==> config.mk <==
export PLATFORM = ihp-sg13g2
export DESIGN_NAME = wb_rxfifo_pack
export DESIGN_NICKNAME = d
export VERILOG_FILES = /design/src/rtl/wb_rxfifo_pkg.sv /design/src/rtl/fifo_sync_mem.sv /design/src/rtl/wb_rxfifo_pack.sv
export SDC_FILE = /design/constraint.sdc
export NUM_CORES = 1
export LEC_CHECK = 0
export BUFFER_PORTS_ARGS = -buffer_cell sg13g2_buf_1
export CORE_UTILIZATION = 47
export CTS_BUF_LIST = sg13g2_buf_16
export DETAILED_ROUTE_END_ITERATION = 7
export HOLD_SLACK_MARGIN = 0.05
export PLACE_DENSITY = 0.65
export SETUP_SLACK_MARGIN = 0.1
export SKIP_CTS_REPAIR_TIMING = 1
export SYNTH_ARGS = -nofsm -noshare
export SYNTH_HDL_FRONTEND = slang
export SYNTH_SLANG_ARGS = --single-unit
==> constraint.sdc <==
create_clock -name i_clk -period 1.3 [get_ports i_clk]
set_input_delay 0.13 -clock i_clk [delete_from_list [all_inputs] [get_ports i_clk]]
set_output_delay 0.13 -clock i_clk [all_outputs]
set_load 0.005 [all_outputs]
==> src/rtl/wb_rxfifo_pkg.sv <==
// Shared constants and helpers for the packing Wishbone RX FIFO.
package wb_rxfifo_pkg;

    localparam int WB_DATA_WIDTH  = 32;
    localparam int DROP_CNT_WIDTH = 16;

    // Number of stream samples that make up one bus word.
    function automatic int slots(input int rx_width);
        return WB_DATA_WIDTH / rx_width;
    endfunction

    // Width of the slot index register; never narrower than one bit.
    function automatic int slotIdxWidth(input int nSlots);
        return (nSlots > 1) ? $clog2(nSlots) : 1;
    endfunction

endpackage

==> src/rtl/fifo_sync_mem.sv <==
// Dual-pointer word storage with one write port and a registered read port.
// The read word appears on rdData_o the cycle after rdEn_i.
module fifo_sync_mem #(
    parameter int WIDTH      = 32,
    parameter int ADDR_WIDTH = 3
) (
    input  logic                  clk_i,
    input  logic                  wrEn_i,
    input  logic [ADDR_WIDTH-1:0] wrAddr_i,
    input  logic [WIDTH-1:0]      wrData_i,
    input  logic                  rdEn_i,
    input  logic [ADDR_WIDTH-1:0] rdAddr_i,
    output logic [WIDTH-1:0]      rdData_o
);

    logic [WIDTH-1:0] mem_q [0:(1 << ADDR_WIDTH)-1];
    logic [WIDTH-1:0] rdData_q;

    // Store a completed word at the write pointer.
    always_ff @(posedge clk_i) begin
        if (wrEn_i) begin
            mem_q[wrAddr_i] <= wrData_i;
        end
    end

    // Capture the head word so it lines up with the bus acknowledge.
    always_ff @(posedge clk_i) begin
        if (rdEn_i) begin
            rdData_q <= mem_q[rdAddr_i];
        end
    end

    assign rdData_o = rdData_q;

endmodule

==> src/rtl/wb_rxfifo_pack.sv <==
// Packs a narrow valid/ready sample stream LSB-first into 32-bit words and
// buffers them for a pipelined Wishbone reader. A bus write flushes.
// Optional feature macro: WB_RXFIFO_PACK_STATS_EN adds o_drop_count.
module wb_rxfifo_pack
    import wb_rxfifo_pkg::*;
#(
    parameter int RX_WIDTH        = 8,
    parameter int FIFO_ADDR_WIDTH = 3,
    parameter int DROP_ON_FULL    = 0,
    parameter int LEVEL_THRESH    = 4
) (
    input  logic                       i_clk,
    input  logic                       i_rst_n,
    input  logic                       i_wb_cyc,
    input  logic                       i_wb_stb,
    input  logic                       i_wb_we,
    output logic                       o_wb_stall,
    output logic                       o_wb_ack,
    output logic [WB_DATA_WIDTH-1:0]   o_wb_data,
    input  logic                       i_rx_valid,
    output logic                       o_rx_ready,
    input  logic [RX_WIDTH-1:0]        i_rx_data,
    output logic [FIFO_ADDR_WIDTH:0]   o_fifo_count,
    output logic                       o_fifo_empty,
    output logic                       o_fifo_full,
    output logic                       o_fifo_half_full,
    output logic                       o_fifo_level,
    output logic                       o_fifo_overflow,
    output logic                       o_fifo_underflow
`ifdef WB_RXFIFO_PACK_STATS_EN
    ,
    output logic [DROP_CNT_WIDTH-1:0]  o_drop_count
`endif
);

    localparam int SLOTS  = slots(RX_WIDTH);
    localparam int SLOT_W = slotIdxWidth(SLOTS);
    localparam int DEPTH  = 1 << FIFO_ADDR_WIDTH;
    localparam int CNT_W  = FIFO_ADDR_WIDTH + 1;
    localparam logic [CNT_W-1:0]  DEPTH_CNT = CNT_W'(DEPTH);
    localparam logic [SLOT_W-1:0] LAST_SLOT = SLOT_W'(SLOTS - 1);

    logic [SLOT_W-1:0]          slotIdx_q, slotIdx_d;
    logic [WB_DATA_WIDTH-1:0]   pack_q, pack_d;
    logic [FIFO_ADDR_WIDTH-1:0] wrPtr_q, wrPtr_d, rdPtr_q, rdPtr_d;
    logic [CNT_W-1:0]           count_q, count_d;
    logic                       overflow_q, overflow_d;
    logic                       underflow_q, underflow_d;
    logic                       empty_q, full_q, half_q, level_q;
    logic                       ack_q, ackPop_q;

    logic                       rxReady, rxFire, lastSlot;
    logic                       wbReq, wbRead, wbFlush;
    logic                       pushEn, popEn, dropWord;
    logic [31:0]                laneShift;
    logic [WB_DATA_WIDTH-1:0]   laneMask, laneData;
    logic [WB_DATA_WIDTH-1:0]   ramRdData;

    // Decode stream and bus handshakes into push/pop/drop events.
    always_comb begin
        lastSlot = (slotIdx_q == LAST_SLOT);
        rxReady  = 1'b1;
        if (DROP_ON_FULL == 0) begin
            rxReady = !(full_q && lastSlot);
        end
        rxFire   = i_rx_valid && rxReady;
        wbReq    = i_wb_cyc && i_wb_stb;
        wbFlush  = wbReq && i_wb_we;
        wbRead   = wbReq && !i_wb_we;
        pushEn   = rxFire && lastSlot && !wbFlush && (count_q != DEPTH_CNT);
        dropWord = (DROP_ON_FULL != 0) && rxFire && lastSlot && !wbFlush
                   && (count_q == DEPTH_CNT);
        popEn    = wbRead && (count_q != '0);
    end

    // Next-state for packer, pointers, occupancy and sticky flags.
    always_comb begin
        laneShift   = 32'(slotIdx_q) * 32'(RX_WIDTH);
        laneMask    = WB_DATA_WIDTH'({RX_WIDTH{1'b1}}) << laneShift;
        laneData    = WB_DATA_WIDTH'(i_rx_data) << laneShift;
        pack_d      = pack_q;
        slotIdx_d   = slotIdx_q;
        wrPtr_d     = wrPtr_q;
        rdPtr_d     = rdPtr_q;
        count_d     = count_q;
        overflow_d  = overflow_q;
        underflow_d = underflow_q;
        if (wbFlush) begin
            pack_d      = '0;
            slotIdx_d   = '0;
            wrPtr_d     = '0;
            rdPtr_d     = '0;
            count_d     = '0;
            overflow_d  = 1'b0;
            underflow_d = 1'b0;
        end else begin
            if (rxFire) begin
                pack_d    = (pack_q & ~laneMask) | laneData;
                slotIdx_d = lastSlot ? '0 : slotIdx_q + SLOT_W'(1);
            end
            if (pushEn) begin
                wrPtr_d = wrPtr_q + FIFO_ADDR_WIDTH'(1);
            end
            if (popEn) begin
                rdPtr_d = rdPtr_q + FIFO_ADDR_WIDTH'(1);
            end
            case ({pushEn, popEn})
                2'b10:   count_d = count_q + CNT_W'(1);
                2'b01:   count_d = count_q - CNT_W'(1);
                default: count_d = count_q;
            endcase
            if (dropWord) begin
                overflow_d = 1'b1;
            end
            if (wbRead && (count_q == '0)) begin
                underflow_d = 1'b1;
            end
        end
    end

    // Register all state; flags are derived from the next count.
    always_ff @(posedge i_clk or negedge i_rst_n) begin
        if (!i_rst_n) begin
            slotIdx_q   <= '0;
            pack_q      <= '0;
            wrPtr_q     <= '0;
            rdPtr_q     <= '0;
            count_q     <= '0;
            overflow_q  <= 1'b0;
            underflow_q <= 1'b0;
            empty_q     <= 1'b1;
            full_q      <= 1'b0;
            half_q      <= 1'b0;
            level_q     <= 1'b0;
            ack_q       <= 1'b0;
            ackPop_q    <= 1'b0;
        end else begin
            slotIdx_q   <= slotIdx_d;
            pack_q      <= pack_d;
            wrPtr_q     <= wrPtr_d;
            rdPtr_q     <= rdPtr_d;
            count_q     <= count_d;
            overflow_q  <= overflow_d;
            underflow_q <= underflow_d;
            empty_q     <= (count_d == '0);
            full_q      <= (count_d == DEPTH_CNT);
            half_q      <= (32'(count_d) >= 32'(DEPTH / 2));
            level_q     <= (32'(count_d) >= 32'(LEVEL_THRESH));
            ack_q       <= wbReq;
            ackPop_q    <= popEn;
        end
    end

    fifo_sync_mem #(
        .WIDTH      (WB_DATA_WIDTH),
        .ADDR_WIDTH (FIFO_ADDR_WIDTH)
    ) uMem (
        .clk_i    (i_clk),
        .wrEn_i   (pushEn),
        .wrAddr_i (wrPtr_q),
        .wrData_i (pack_d),
        .rdEn_i   (popEn),
        .rdAddr_i (rdPtr_q),
        .rdData_o (ramRdData)
    );

`ifdef WB_RXFIFO_PACK_STATS_EN
    logic [DROP_CNT_WIDTH-1:0] dropCount_q, dropCount_d;
    logic                      dropEvent;

    // Saturating count of dropped words or stalled stream cycles.
    always_comb begin
        dropEvent   = 1'b0;
        dropCount_d = dropCount_q;
        if (DROP_ON_FULL != 0) begin
            dropEvent = dropWord;
        end else begin
            dropEvent = i_rx_valid && !rxReady;
        end
        if (wbFlush) begin
            dropCount_d = '0;
        end else if (dropEvent && (dropCount_q != '1)) begin
            dropCount_d = dropCount_q + DROP_CNT_WIDTH'(1);
        end
    end

    // Drop counter register.
    always_ff @(posedge i_clk or negedge i_rst_n) begin
        if (!i_rst_n) begin
            dropCount_q <= '0;
        end else begin
            dropCount_q <= dropCount_d;
        end
    end

    assign o_drop_count = dropCount_q;
`endif

    assign o_wb_stall       = 1'b0;
    assign o_wb_ack         = ack_q;
    assign o_wb_data        = ackPop_q ? ramRdData : '0;
    assign o_rx_ready       = rxReady;
    assign o_fifo_count     = count_q;
    assign o_fifo_empty     = empty_q;
    assign o_fifo_full      = full_q;
    assign o_fifo_half_full = half_q;
    assign o_fifo_level     = level_q;
    assign o_fifo_overflow  = overflow_q;
    assign o_fifo_underflow = underflow_q;

endmodule

==> impl_metrics.prom, run 1 <==
# TYPE chip_impl_metric gauge
chip_impl_metric{name="ys.warnings.count",unit=""} 1
chip_impl_metric{name="total_switching_power",unit="mW"} 7.04
chip_impl_metric{name="seq_area_frac_synth",unit="%"} 57.6
chip_impl_metric{name="dr.pass1.iters",unit=""} 4
chip_impl_metric{name="layout.filler_cells",unit=""} 2898
chip_impl_info{name="synth_area_leader_cell",value="sg13g2_dfrbpq_1"} 1
chip_impl_metric{name="share_seq_of_total_power",unit="%"} 52.3
chip_impl_metric{name="finish.utilization",unit="%"} 60.1
chip_impl_metric{name="combinationalPowerShare",unit="%"} 20.6
chip_impl_info{name="outcome",value="complete, but fails checks"} 1
chip_impl_metric{name="dp_worst_setup_slack",unit="ns"} -0.207
chip_impl_metric{name="taps",unit=""} 0
chip_impl_metric{name="row_count",unit=""} 65
chip_impl_metric{name="seqCellArea",unit="mm^2"} 0.0166
chip_impl_metric{name="cap_violations",unit=""} 0
chip_impl_info{name="ctsRootBufferMaster",value="sg13g2_buf_16"} 1
chip_impl_metric{name="chipWidth",unit="um"} 282
chip_impl_info{name="r2r-start",value="o_fifo_full"} 1
chip_impl_metric{name="clock_power_share",unit="%"} 27.1
chip_impl_metric{name="post_route_cell_area",unit="mm^2"} 0.0364
chip_impl_metric{name="timing.final.crit_period",unit="ns"} 1.33
chip_impl_metric{name="detail_route.iter0.violations",unit=""} 507
chip_impl_metric{name="dp_hpwl",unit="um"} 36700
chip_impl_metric{name="syn_inst",unit=""} 1267
chip_impl_metric{name="detailed_place.area",unit="mm^2"} 0.0317
chip_impl_info{name="netlist_top_cells_area",value="sg13g2_dfrbpq_1 58%, sg13g2_mux2_1 9.1%, sg13g2_mux4_1 8.5%, sg13g2_nand2_1 4.8%, sg13g2_o21ai_1 4.3%"} 1
chip_impl_metric{name="drc",unit=""} 0
chip_impl_metric{name="cts.reportedPaths.clkPinSlew",unit="ns"} 0.02
chip_impl_metric{name="pin_count_of_the_biggest_net_entering_global_routing",unit=""} 9
chip_impl_metric{name="max-clock-path-buffers",unit=""} 3
chip_impl_metric{name="setup_viol",unit=""} 22
chip_impl_info{name="worst_r2r_endpoint",value="uMem.mem_q[7][5]"} 1
chip_impl_metric{name="critPathArrivalTime",unit="ns"} 1.48
chip_impl_info{name="commonest_cells_after_routing_fill_and_taps_aside",value="331 x sg13g2_dfrbpq_1, 288 x sg13g2_tiehi, 161 x sg13g2_nand2_1"} 1
chip_impl_info{name="min_from",value="i_rx_valid"} 1
chip_impl_metric{name="die_outline_height",unit="um"} 282
chip_impl_metric{name="irDropWorstVdd",unit="uV"} 14600
chip_impl_info{name="violations_in_the_final_reports",value="negative setup slack"} 1
chip_impl_metric{name="cellLeakagePower",unit="nW"} 1810
chip_impl_metric{name="power_density",unit="mW/mm^2"} 978
chip_impl_metric{name="synth.ff_latch_count",unit=""} 338
chip_impl_metric{name="avgRoutedWirePerCell",unit="um"} 28.1
chip_impl_metric{name="grt_antenna_before_repair",unit=""} 0
chip_impl_metric{name="grt_pass1_vias",unit=""} 10733
chip_impl_metric{name="maximum_fanout_along_the_worst_path",unit=""} 8
chip_impl_metric{name="internal",unit="mW"} 28.6
chip_impl_info{name="setup.worst_path.end_class",value="flip-flop"} 1
chip_impl_metric{name="syn-cell-area",unit="mm^2"} 0.0288
chip_impl_metric{name="clock_sink_count",unit=""} 338
chip_impl_metric{name="drive_above_1_share",unit="%"} 16.3
chip_impl_metric{name="io_pins",unit=""} 59
chip_impl_metric{name="regToRegSetupSlack",unit="ns"} -0.03
chip_impl_metric{name="globalRouteTotalUtil",unit="%"} 7.93
chip_impl_metric{name="start_util",unit="%"} 47.5
chip_impl_metric{name="fanout_violations",unit=""} 0
chip_impl_metric{name="cts_made_buffers",unit=""} 52
chip_impl_metric{name="diodes",unit=""} 0
chip_impl_metric{name="timing.final.hold_violations",unit=""} 0
chip_impl_metric{name="fin_setup_tns",unit="ns"} -0.195
chip_impl_metric{name="finalWorstSetupSlack",unit="ns"} -0.0278
chip_impl_info{name="critPathLaunchType",value="flip-flop"} 1
chip_impl_metric{name="clock-skew-final",unit="ns"} 0.00587
chip_impl_metric{name="ff2ff_path_depth",unit=""} 9
chip_impl_metric{name="grt_first_pass_wirelength",unit="um"} 75000
chip_impl_metric{name="max_slew_margin",unit="%"} 89.4
chip_impl_metric{name="worst-slew-pin-transition",unit="ns"} 0.266
chip_impl_metric{name="viasPerCell",unit=""} 5.72
chip_impl_info{name="clock_tree_from_tritoncts",value="built"} 1
chip_impl_metric{name="period_share",unit="%"} 102
chip_impl_metric{name="place_congestion",unit=""} 0.478
chip_impl_metric{name="core",unit="mm^2"} 0.0606
chip_impl_metric{name="layout.nets",unit=""} 1813
chip_impl_metric{name="grt_overflow_total",unit=""} 0
chip_impl_metric{name="totalWireLength",unit="um"} 50700
chip_impl_metric{name="holdPathStages",unit=""} 3
chip_impl_info{name="rsz0062_at_grt",value="true"} 1
chip_impl_metric{name="fin_worst_hold_slack",unit="ns"} 0.125
chip_impl_metric{name="netSwitchingFraction",unit="%"} 19.8
chip_impl_metric{name="area_used_by_multi_input_combinational_logic",unit="mm^2"} 0.0102
chip_impl_metric{name="cp_data_required_time",unit="ns"} 1.46
chip_impl_metric{name="portBuffers",unit=""} 56
chip_impl_metric{name="final_max_slew_viol_count",unit=""} 0
chip_impl_metric{name="post_synth.cell_area_avg",unit="um^2"} 22.7
chip_impl_info{name="layout_commonest_cell",value="sg13g2_dfrbpq_1"} 1
chip_impl_info{name="timing.setup.critical_path_class",value="flip-flop to flip-flop"} 1
chip_impl_metric{name="h_tree_depth",unit=""} 3
chip_impl_info{name="timing.hold.worst.class",value="input pin to flip-flop"} 1
chip_impl_metric{name="worstSkewPairLatency",unit="ns"} 0.27
chip_impl_metric{name="syn2layout_area_growth",unit="%"} 26.5
chip_impl_metric{name="detailroute.via_count",unit=""} 10311
chip_impl_metric{name="ant_nets",unit=""} 0
chip_impl_metric{name="synthDominantCellAreaShare",unit="%"} 57.6
chip_impl_info{name="synth-main-ff-cell",value="sg13g2_dfrbpq_1"} 1
chip_impl_metric{name="synth.lib_cells_used.distinct",unit=""} 40
chip_impl_metric{name="fmax",unit="GHz"} 0.753
chip_impl_metric{name="die_footprint",unit="mm^2"} 0.0798
chip_impl_info{name="min_delay_worst_endpoint",value="slotIdx_q[0]"} 1
## cell type report
type	count	share of cell area, %
sequential	338	45.5
inverter	24	0.374
tie	290	5.78
multi-input combinational	781	28.0
clock buffer	58	7.23
timing repair buffer	312	13.1
## per-layer routing
| layer | vias up | share of wire, % | wire length, um | track usage [%] |
|---|---|---|---|---|
| Metal5 | - | 0.041 | 21 | 0 |
| Metal4 | 4 | 1.9 | 972 | 0.232 |
| Metal3 | 134 | 44 | 22100 | 13.0 |
| Metal2 | 4652 | 54 | 27500 | 19.1 |
| Metal1 | 5521 | - | - | - |
## critical path, cell delays in order, from the launching register on
cell	delay [ns]
sg13g2_dfrbpq_2	0.18
sg13g2_nand2b_2	0.11
sg13g2_nor2_2	0.14
sg13g2_buf_2	0.15
sg13g2_nand4_1	0.12
sg13g2_buf_2	0.14
sg13g2_buf_8	0.09
sg13g2_buf_16	0.08
sg13g2_buf_16	0.08
sg13g2_mux2_1	0.13
## per-stage QoR
step,std cells,power [mW]
after global placement,1696,25.4
after floorplan,1555,23.5
final,1803,35.6
after detailed placement,1698,25.6
after CTS,1756,35.2
after global routing,1803,36.8
## cell usage after synthesis (11+ instances only)
cell type and number:
sg13g2_o21ai_1 136, sg13g2_mux4_1 64, sg13g2_and2_1 34, sg13g2_mux2_1 144
sg13g2_buf_1 32, sg13g2_a21oi_2 17, sg13g2_nor2b_1 34, sg13g2_buf_16 15
sg13g2_buf_4 25, sg13g2_nand2_1 189, sg13g2_nand4_1 12, sg13g2_a21oi_1 69
sg13g2_buf_2 30, sg13g2_nor2_1 44, sg13g2_inv_1 23, sg13g2_nand3_1 11
sg13g2_dfrbpq_1 338, sg13g2_buf_8 20
## worst max-delay path by stage
stage,end,from,slack [ns],cells past startpoint
after floorplan,uMem.mem_q[3][0],o_fifo_count[2],0.17,7
after global placement,uMem.mem_q[4][25],i_rx_valid,-0.03,8
after detailed placement,uMem.rdData_o[14],o_fifo_count[0],-0.21,10
after global routing,uMem.mem_q[6][18],o_fifo_full,-0.06,7
final,uMem.mem_q[7][5],o_fifo_full,-0.03,9
after CTS,uMem.rdData_o[18],o_fifo_count[0],-0.21,10
## registers in the layout, summed over array words and instances, names as in the netlist, 2 cells and up
signal and count:
slotIdx_q 2, uMem.rdData_o 32, o_fifo_count 4, rdPtr_q 3, pack_q 32, wrPtr_q 3
uMem.mem_q 256
## power by group through the flow
stage	Combinational, mW	Clock, mW	Sequential, mW
after floorplan	5.19	0	18.3
after global routing	7.90	10.1	18.8
after detailed placement	6.86	0	18.7
after CTS	6.90	9.70	18.6
final	7.34	9.64	18.6
after global placement	6.75	0	18.6
## logic make-up after synthesis
| family | synth area share, % |
|---|---|
| compound gates | 7.51 |
| xor+xnor | 0.202 |
| buf+inv | 7.48 |
| flops | 57.6 |
| mux | 17.6 |
| other cells | 0.0505 |
| simple gates | 9.65 |
(Power assumes the default switching activity.)
==> run 2: changes to the inputs <==
--- a/config.mk
+++ b/config.mk
@@ -10,7 +10,7 @@
 export CTS_BUF_LIST = sg13g2_buf_16
 export DETAILED_ROUTE_END_ITERATION = 7
 export HOLD_SLACK_MARGIN = 0.05
-export PLACE_DENSITY = 0.65
+export PLACE_DENSITY = 0.67
 export SETUP_SLACK_MARGIN = 0.1
 export SKIP_CTS_REPAIR_TIMING = 1
 export SYNTH_ARGS = -nofsm -noshare
==> impl_metrics.prom, run 2 (synthesis results as in run 1) <==
# TYPE chip_impl_metric gauge
chip_impl_info{name="critPathLaunchType",value="flip-flop"} 1
chip_impl_metric{name="period_share",unit="%"} 103
chip_impl_metric{name="row_count",unit=""} 65
chip_impl_metric{name="clock_sink_count",unit=""} 338
chip_impl_metric{name="worstSkewPairLatency",unit="ns"} 0.27
chip_impl_info{name="setup.worst_path.end_class",value="flip-flop"} 1
chip_impl_metric{name="detailroute.via_count",unit=""} 10701
chip_impl_metric{name="chipWidth",unit="um"} 282
chip_impl_metric{name="detail_route.iter0.violations",unit=""} 409
chip_impl_info{name="timing.critical_path.to",value="uMem.mem_q[2][11]"} 1
chip_impl_info{name="timing.hold.worst.class",value="input pin to flip-flop"} 1
chip_impl_info{name="ctsRootBufferMaster",value="sg13g2_buf_16"} 1
chip_impl_metric{name="diodes",unit=""} 0
chip_impl_info{name="timing.setup.critical_path_class",value="flip-flop to flip-flop"} 1
chip_impl_info{name="commonest_cells_after_routing_fill_and_taps_aside",value="332 x sg13g2_dfrbpq_1, 288 x sg13g2_tiehi, 159 x sg13g2_nand2_1"} 1
chip_impl_metric{name="irDropWorstVdd",unit="uV"} 15500
chip_impl_metric{name="io_pins",unit=""} 59
chip_impl_metric{name="wl_metal4",unit="um"} 1080
chip_impl_metric{name="cp_data_required_time",unit="ns"} 1.43
chip_impl_info{name="r2r-start",value="o_fifo_full"} 1
chip_impl_metric{name="cap_violations",unit=""} 0
chip_impl_info{name="layout_commonest_cell",value="sg13g2_dfrbpq_1"} 1
chip_impl_info{name="highest_layer",value="Metal4"} 1
chip_impl_metric{name="taps",unit=""} 0
chip_impl_metric{name="timing.final.hold_violations",unit=""} 0
chip_impl_metric{name="worst-slew-pin-transition",unit="ns"} 0.256
chip_impl_metric{name="die_footprint",unit="mm^2"} 0.0798
chip_impl_metric{name="maximum_fanout_along_the_worst_path",unit=""} 8
chip_impl_metric{name="dp_hpwl",unit="um"} 35900
chip_impl_metric{name="regToRegSetupSlack",unit="ns"} -0.04
chip_impl_metric{name="fin_worst_hold_slack",unit="ns"} 0.109
chip_impl_metric{name="grt_pass1_vias",unit=""} 11119
chip_impl_metric{name="power",unit="mW"} 35.9
chip_impl_metric{name="timing.final.crit_period",unit="ns"} 1.34
chip_impl_metric{name="cellLeakagePower",unit="nW"} 1780
chip_impl_metric{name="grt_overflow_total",unit=""} 0
chip_impl_metric{name="avgRoutedWirePerCell",unit="um"} 28.9
chip_impl_metric{name="drc",unit=""} 0
chip_impl_metric{name="dr.pass1.iters",unit=""} 5
chip_impl_metric{name="clock-skew-final",unit="ns"} 0.00766
chip_impl_metric{name="h_tree_depth",unit=""} 3
chip_impl_info{name="rsz0062_at_grt",value="true"} 1
chip_impl_metric{name="start_util",unit="%"} 47.5
chip_impl_metric{name="detailed_place.area",unit="mm^2"} 0.0319
chip_impl_metric{name="wl_metal3",unit="um"} 22300
chip_impl_metric{name="ant_nets",unit=""} 0
chip_impl_metric{name="place.detailed.instances",unit=""} 1707
chip_impl_metric{name="setup_viol",unit=""} 14
chip_impl_metric{name="ff2ff_path_depth",unit=""} 9
chip_impl_info{name="worst_r2r_endpoint",value="uMem.mem_q[2][11]"} 1
chip_impl_info{name="outcome",value="complete, but fails checks"} 1
chip_impl_metric{name="viasPerCell",unit=""} 5.83
chip_impl_metric{name="fmax",unit="GHz"} 0.745
chip_impl_info{name="largest_register",value="uMem.mem_q"} 1
chip_impl_metric{name="max_slew_margin",unit="%"} 89.8
chip_impl_metric{name="drive_above_1_share",unit="%"} 17.7
chip_impl_metric{name="totalWireLength",unit="um"} 53000
chip_impl_metric{name="die_outline_height",unit="um"} 282
chip_impl_metric{name="detail_route.wirelength.metal2",unit="um"} 29600
chip_impl_metric{name="place_congestion",unit=""} 0.476
chip_impl_metric{name="layout.filler_cells",unit=""} 2734
chip_impl_metric{name="final_max_slew_viol_count",unit=""} 0
chip_impl_metric{name="fin_setup_tns",unit="ns"} -0.183
chip_impl_metric{name="power_density",unit="mW/mm^2"} 955
chip_impl_info{name="violations_in_the_final_reports",value="negative setup slack"} 1
chip_impl_metric{name="largest_reg_flops",unit=""} 256
chip_impl_metric{name="finish.cell_count_without_fillers",unit=""} 1835
chip_impl_metric{name="fanout_violations",unit=""} 0
chip_impl_metric{name="portBuffers",unit=""} 56
chip_impl_metric{name="grt_antenna_before_repair",unit=""} 0
chip_impl_metric{name="critPathArrivalTime",unit="ns"} 1.47
chip_impl_metric{name="syn2layout_area_growth",unit="%"} 30.6
chip_impl_info{name="clock_tree_from_tritoncts",value="built"} 1
chip_impl_metric{name="cts_made_buffers",unit=""} 52
chip_impl_metric{name="cts.reportedPaths.clkPinSlew",unit="ns"} 0.03
chip_impl_metric{name="core",unit="mm^2"} 0.0606
chip_impl_metric{name="post_route_cell_area",unit="mm^2"} 0.0376
chip_impl_metric{name="max-clock-path-buffers",unit=""} 3
chip_impl_metric{name="layout.nets",unit=""} 1845
chip_impl_metric{name="pin_count_of_the_biggest_net_entering_global_routing",unit=""} 9
chip_impl_metric{name="finalWorstSetupSlack",unit="ns"} -0.0417
chip_impl_metric{name="grt_first_pass_wirelength",unit="um"} 76200
chip_impl_info{name="timing.critical_path.from",value="o_fifo_full"} 1
chip_impl_metric{name="globalRouteTotalUtil",unit="%"} 8.00
-- run 2: changes by cell type in the layout (fill, tap and decap cells not counted), sizes merged --
cell  before  now
buf      370  402
-- run 2: final cells by class --
| cell class | instances | area [um^2] | area share, % |
|---|---|---|---|
| inverters | 24 | 136 | 0.362 |
| flip-flops and latches | 338 | 16600 | 44.1 |
| multi-input cells | 781 | 10200 | 27.1 |
| tie cells | 290 | 2100 | 5.60 |
| clock buffers | 58 | 2630 | 7.00 |
| repair buffers | 344 | 5950 | 15.8 |
-- run 2: per-stage QoR --
step,utilization (%),setup slack [ns]
final,62.0,-0.0417
after global routing,62.0,-0.104
after CTS,56.9,-0.0436
after detailed placement,52.6,-0.0685
after global placement,52.6,-0.0204
after floorplan,-,0.172
-- run 2: how the worst min path moves through the flow --
stage / from / end / slack (ns) / depth (start not counted)
after global routing: i_rx_valid / slotIdx_q[0] / 0.07 / 3
final: i_rx_valid / slotIdx_q[0] / 0.11 / 3
after detailed placement: uMem.mem_q[4][9] / uMem.mem_q[4][9] / 0.28 / 2
after CTS: i_rx_valid / slotIdx_q[0] / 0.07 / 3
after floorplan: i_rst_n / ackPop_q / 0.23 / 0
after global placement: uMem.mem_q[2][18] / uMem.mem_q[2][18] / 0.27 / 2
-- run 2: critical path: stages (launching register included) --
cell and delay, ns:
sg13g2_dfrbpq_2 0.19, sg13g2_nand2b_2 0.12, sg13g2_nor2_2 0.12, sg13g2_buf_1 0.10, sg13g2_nand4_1 0.14, sg13g2_buf_2 0.15, sg13g2_buf_8 0.09, sg13g2_buf_16 0.08
sg13g2_buf_8 0.08, sg13g2_o21ai_1 0.12
-- run 2: power breakdown --
part,internal [mW],switching (mW)
Clock,6.48,3.15
Sequential,17.7,0.908
Combinational,4.51,3.11
Total,28.7,7.16
-- run 2: layer usage --
layer | GRT usage (%) | up-vias
Metal1 | - | 5598
Metal3 | 13.2 | 156
Metal5 | 0 | -
Metal4 | 0.146 | 0
Metal2 | 19.3 | 4947
==> run 3: changes to the inputs <==
--- a/config.mk
+++ b/config.mk
@@ -6,11 +6,13 @@
 export NUM_CORES = 1
 export LEC_CHECK = 0
 export BUFFER_PORTS_ARGS = -buffer_cell sg13g2_buf_1
-export CORE_UTILIZATION = 47
+export CELL_PAD_IN_SITES_DETAIL_PLACEMENT = 0
+export CELL_PAD_IN_SITES_GLOBAL_PLACEMENT = 2
+export CORE_UTILIZATION = 45
 export CTS_BUF_LIST = sg13g2_buf_16
 export DETAILED_ROUTE_END_ITERATION = 7
 export HOLD_SLACK_MARGIN = 0.05
-export PLACE_DENSITY = 0.67
+export PLACE_DENSITY = 0.82
 export SETUP_SLACK_MARGIN = 0.1
 export SKIP_CTS_REPAIR_TIMING = 1
 export SYNTH_ARGS = -nofsm -noshare
==> impl_metrics.prom, run 3 (synthesis results as in run 1) <==
# TYPE chip_impl_metric gauge
chip_impl_info{name="critical_path.cell_chain",value="nand2b_2, nor2_2, buf_2, buf_2, nand2_1, a21oi_2, buf_4, mux2_1"} 1
chip_impl_metric{name="core",unit="mm^2"} 0.0630
chip_impl_metric{name="layout.nets",unit=""} 1822
chip_impl_metric{name="dp_hpwl",unit="um"} 37700
chip_impl_metric{name="h_tree_depth",unit=""} 3
chip_impl_metric{name="wl_metal3",unit="um"} 22500
chip_impl_metric{name="chipWidth",unit="um"} 288
chip_impl_metric{name="cp_data_required_time",unit="ns"} 1.44
chip_impl_info{name="setup.worst_path.end_class",value="flip-flop"} 1
chip_impl_metric{name="drive_above_1_share",unit="%"} 18.5
chip_impl_metric{name="die_outline_height",unit="um"} 288
chip_impl_metric{name="ant_nets",unit=""} 0
chip_impl_metric{name="power_density",unit="mW/mm^2"} 953
chip_impl_metric{name="final_max_slew_viol_count",unit=""} 0
chip_impl_metric{name="syn2layout_area_growth",unit="%"} 30.1
chip_impl_metric{name="drc",unit=""} 0
chip_impl_info{name="highest_layer",value="Metal4"} 1
chip_impl_metric{name="grt_antenna_before_repair",unit=""} 0
chip_impl_metric{name="taps",unit=""} 0
chip_impl_metric{name="cts_made_buffers",unit=""} 52
chip_impl_metric{name="pin_count_of_the_biggest_net_entering_global_routing",unit=""} 9
chip_impl_metric{name="max_slew_margin",unit="%"} 86.1
chip_impl_metric{name="die_footprint",unit="mm^2"} 0.0829
chip_impl_info{name="outcome",value="complete, but fails checks"} 1
chip_impl_metric{name="row_count",unit=""} 66
chip_impl_metric{name="power",unit="mW"} 35.7
chip_impl_metric{name="clock_sink_count",unit=""} 338
chip_impl_metric{name="total_switching_power",unit="mW"} 7.09
chip_impl_metric{name="maximum_fanout_along_the_worst_path",unit=""} 8
chip_impl_metric{name="grt_first_pass_wirelength",unit="um"} 76900
chip_impl_metric{name="worstSkewPairLatency",unit="ns"} 0.27
chip_impl_info{name="worst_path_most_repeated_cell",value="sg13g2_buf_2"} 1
chip_impl_metric{name="netSwitchingFraction",unit="%"} 19.9
chip_impl_metric{name="post_route_cell_area",unit="mm^2"} 0.0374
chip_impl_info{name="clock_tree_from_tritoncts",value="built"} 1
chip_impl_metric{name="setup_viol",unit=""} 1
chip_impl_metric{name="cap_violations",unit=""} 0
chip_impl_metric{name="irDropWorstVdd",unit="uV"} 18400
chip_impl_metric{name="max_stage_delay",unit="ns"} 0.18
chip_impl_metric{name="viasPerCell",unit=""} 5.69
chip_impl_metric{name="detail_route.iter0.violations",unit=""} 493
chip_impl_info{name="violations_in_the_final_reports",value="negative setup slack"} 1
chip_impl_metric{name="internal",unit="mW"} 28.6
chip_impl_info{name="largest_register",value="uMem.mem_q"} 1
chip_impl_metric{name="max-clock-path-buffers",unit=""} 3
chip_impl_metric{name="totalWireLength",unit="um"} 52000
chip_impl_metric{name="clock-skew-final",unit="ns"} 0.00937
chip_impl_metric{name="portBuffers",unit=""} 56
chip_impl_metric{name="globalRouteTotalUtil",unit="%"} 7.94
chip_impl_info{name="critPathLaunchType",value="flip-flop"} 1
chip_impl_metric{name="timing.final.crit_period",unit="ns"} 1.31
chip_impl_metric{name="regToRegSetupSlack",unit="ns"} -0.008
chip_impl_metric{name="cts.reportedPaths.clkPinSlew",unit="ns"} 0.02
chip_impl_metric{name="wl_metal4",unit="um"} 541
chip_impl_metric{name="fmax",unit="GHz"} 0.765
chip_impl_info{name="rsz0062_at_grt",value="true"} 1
chip_impl_info{name="commonest_cells_after_routing_fill_and_taps_aside",value="331 x sg13g2_dfrbpq_1, 288 x sg13g2_tiehi, 144 x sg13g2_mux2_1"} 1
chip_impl_metric{name="dr.pass1.iters",unit=""} 5
chip_impl_metric{name="share_seq_of_total_power",unit="%"} 52.2
chip_impl_metric{name="start_util",unit="%"} 45.7
chip_impl_metric{name="worst-slew-pin-transition",unit="ns"} 0.347
chip_impl_info{name="layout_commonest_cell",value="sg13g2_dfrbpq_1"} 1
chip_impl_metric{name="period_share",unit="%"} 101
chip_impl_metric{name="grt_pass1_vias",unit=""} 10876
chip_impl_info{name="ctsRootBufferMaster",value="sg13g2_buf_16"} 1
chip_impl_metric{name="fanout_violations",unit=""} 0
chip_impl_metric{name="place_congestion",unit=""} 0.436
chip_impl_info{name="timing.setup.critical_path_class",value="flip-flop to flip-flop"} 1
chip_impl_metric{name="grt_overflow_total",unit=""} 0
chip_impl_metric{name="largest_reg_flops",unit=""} 256
chip_impl_metric{name="cellLeakagePower",unit="nW"} 1920
chip_impl_metric{name="avgRoutedWirePerCell",unit="um"} 28.7
chip_impl_info{name="timing.hold.worst.class",value="input pin to flip-flop"} 1
chip_impl_info{name="cp_slowest_cell",value="sg13g2_dfrbpq_2"} 1
chip_impl_metric{name="timing.final.hold_violations",unit=""} 0
chip_impl_metric{name="critPathArrivalTime",unit="ns"} 1.45
chip_impl_metric{name="diodes",unit=""} 0
chip_impl_metric{name="detail_route.wirelength.metal2",unit="um"} 29000
chip_impl_metric{name="clock_power_share",unit="%"} 27.0
chip_impl_metric{name="combinationalPowerShare",unit="%"} 20.7
chip_impl_metric{name="io_pins",unit=""} 59
chip_impl_metric{name="finalWorstSetupSlack",unit="ns"} -0.00770
chip_impl_metric{name="detailed_place.area",unit="mm^2"} 0.0317
chip_impl_metric{name="detailroute.via_count",unit=""} 10318
run 3: cell types whose count changed in the layout (fill, tap and decap cells not counted), sizes merged:
cell,change
buf,-23
run 3: path summary, 6_finish.rpt:
path | start | to | cells after the start
worst max-delay path | o_fifo_full | uMem.mem_q[0][29] | 8
worst min-delay path | i_rx_valid | slotIdx_q[0] | 3
worst max register to register | o_fifo_full | uMem.mem_q[0][29] | 8
worst min register to register | uMem.mem_q[7][11] | uMem.mem_q[7][11] | 2
max in group asynchronous | i_rst_n | rdPtr_q[2] | 3
min in group asynchronous | i_rst_n | o_fifo_count[2] | 1
run 3: final cells by class:
| class | count | area, um^2 |
|---|---|---|
| fill | 3030 | 25600 |
| sequential | 338 | 16600 |
| multi-input combinational | 781 | 10300 |
| timing repair buffer | 321 | 5690 |
| clock buffer | 58 | 2630 |
| tie | 290 | 2100 |
| inverter | 24 | 136 |
run 3: power groups by stage:
stage | sequential (mW) | combinational (mW) | clock (mW)
after floorplan | 18.3 | 5.19 | 0
after global placement | 18.7 | 6.80 | 0
after detailed placement | 18.7 | 6.86 | 0
after CTS | 18.6 | 6.91 | 9.72
after global routing | 18.9 | 8.01 | 10.1
final | 18.6 | 7.39 | 9.65
run 3: worst max-delay path, delay by kind of cell (launching register included):
kind                   cells  cell delay, ns
buffers and inverters      3            0.42
AND/OR/NAND/NOR            3            0.36
flip-flops                 1            0.18
multiplexers               1            0.12
AO/OA/AOI/OAI              1            0.09
run 3: metal layers:
metal / GRT usage, % / up-vias
Metal1: - / 5552
Metal2: 19.2 / 4680
Metal3: 13.1 / 86
Metal4: 0 / 0
Metal5: 0 / -
run 3: stage by stage:
step / hold slack, ns / util [%] / cells / setup WS [ns] / setup TNS, ns
floorplan: 0.227 / - / 1555 / 0.172 / 0
finish: 0.109 / 59.4 / 1812 / -0.00770 / -0.00770
detailed placement: 0.276 / 50.4 / 1707 / -0.0160 / -0.0788
global route: 0.0953 / 59.4 / 1812 / -0.0847 / -5.53
global placement: 0.270 / 50.4 / 1707 / 0.0213 / 0
CTS: 0.0525 / 54.6 / 1765 / -0.0370 / -0.294
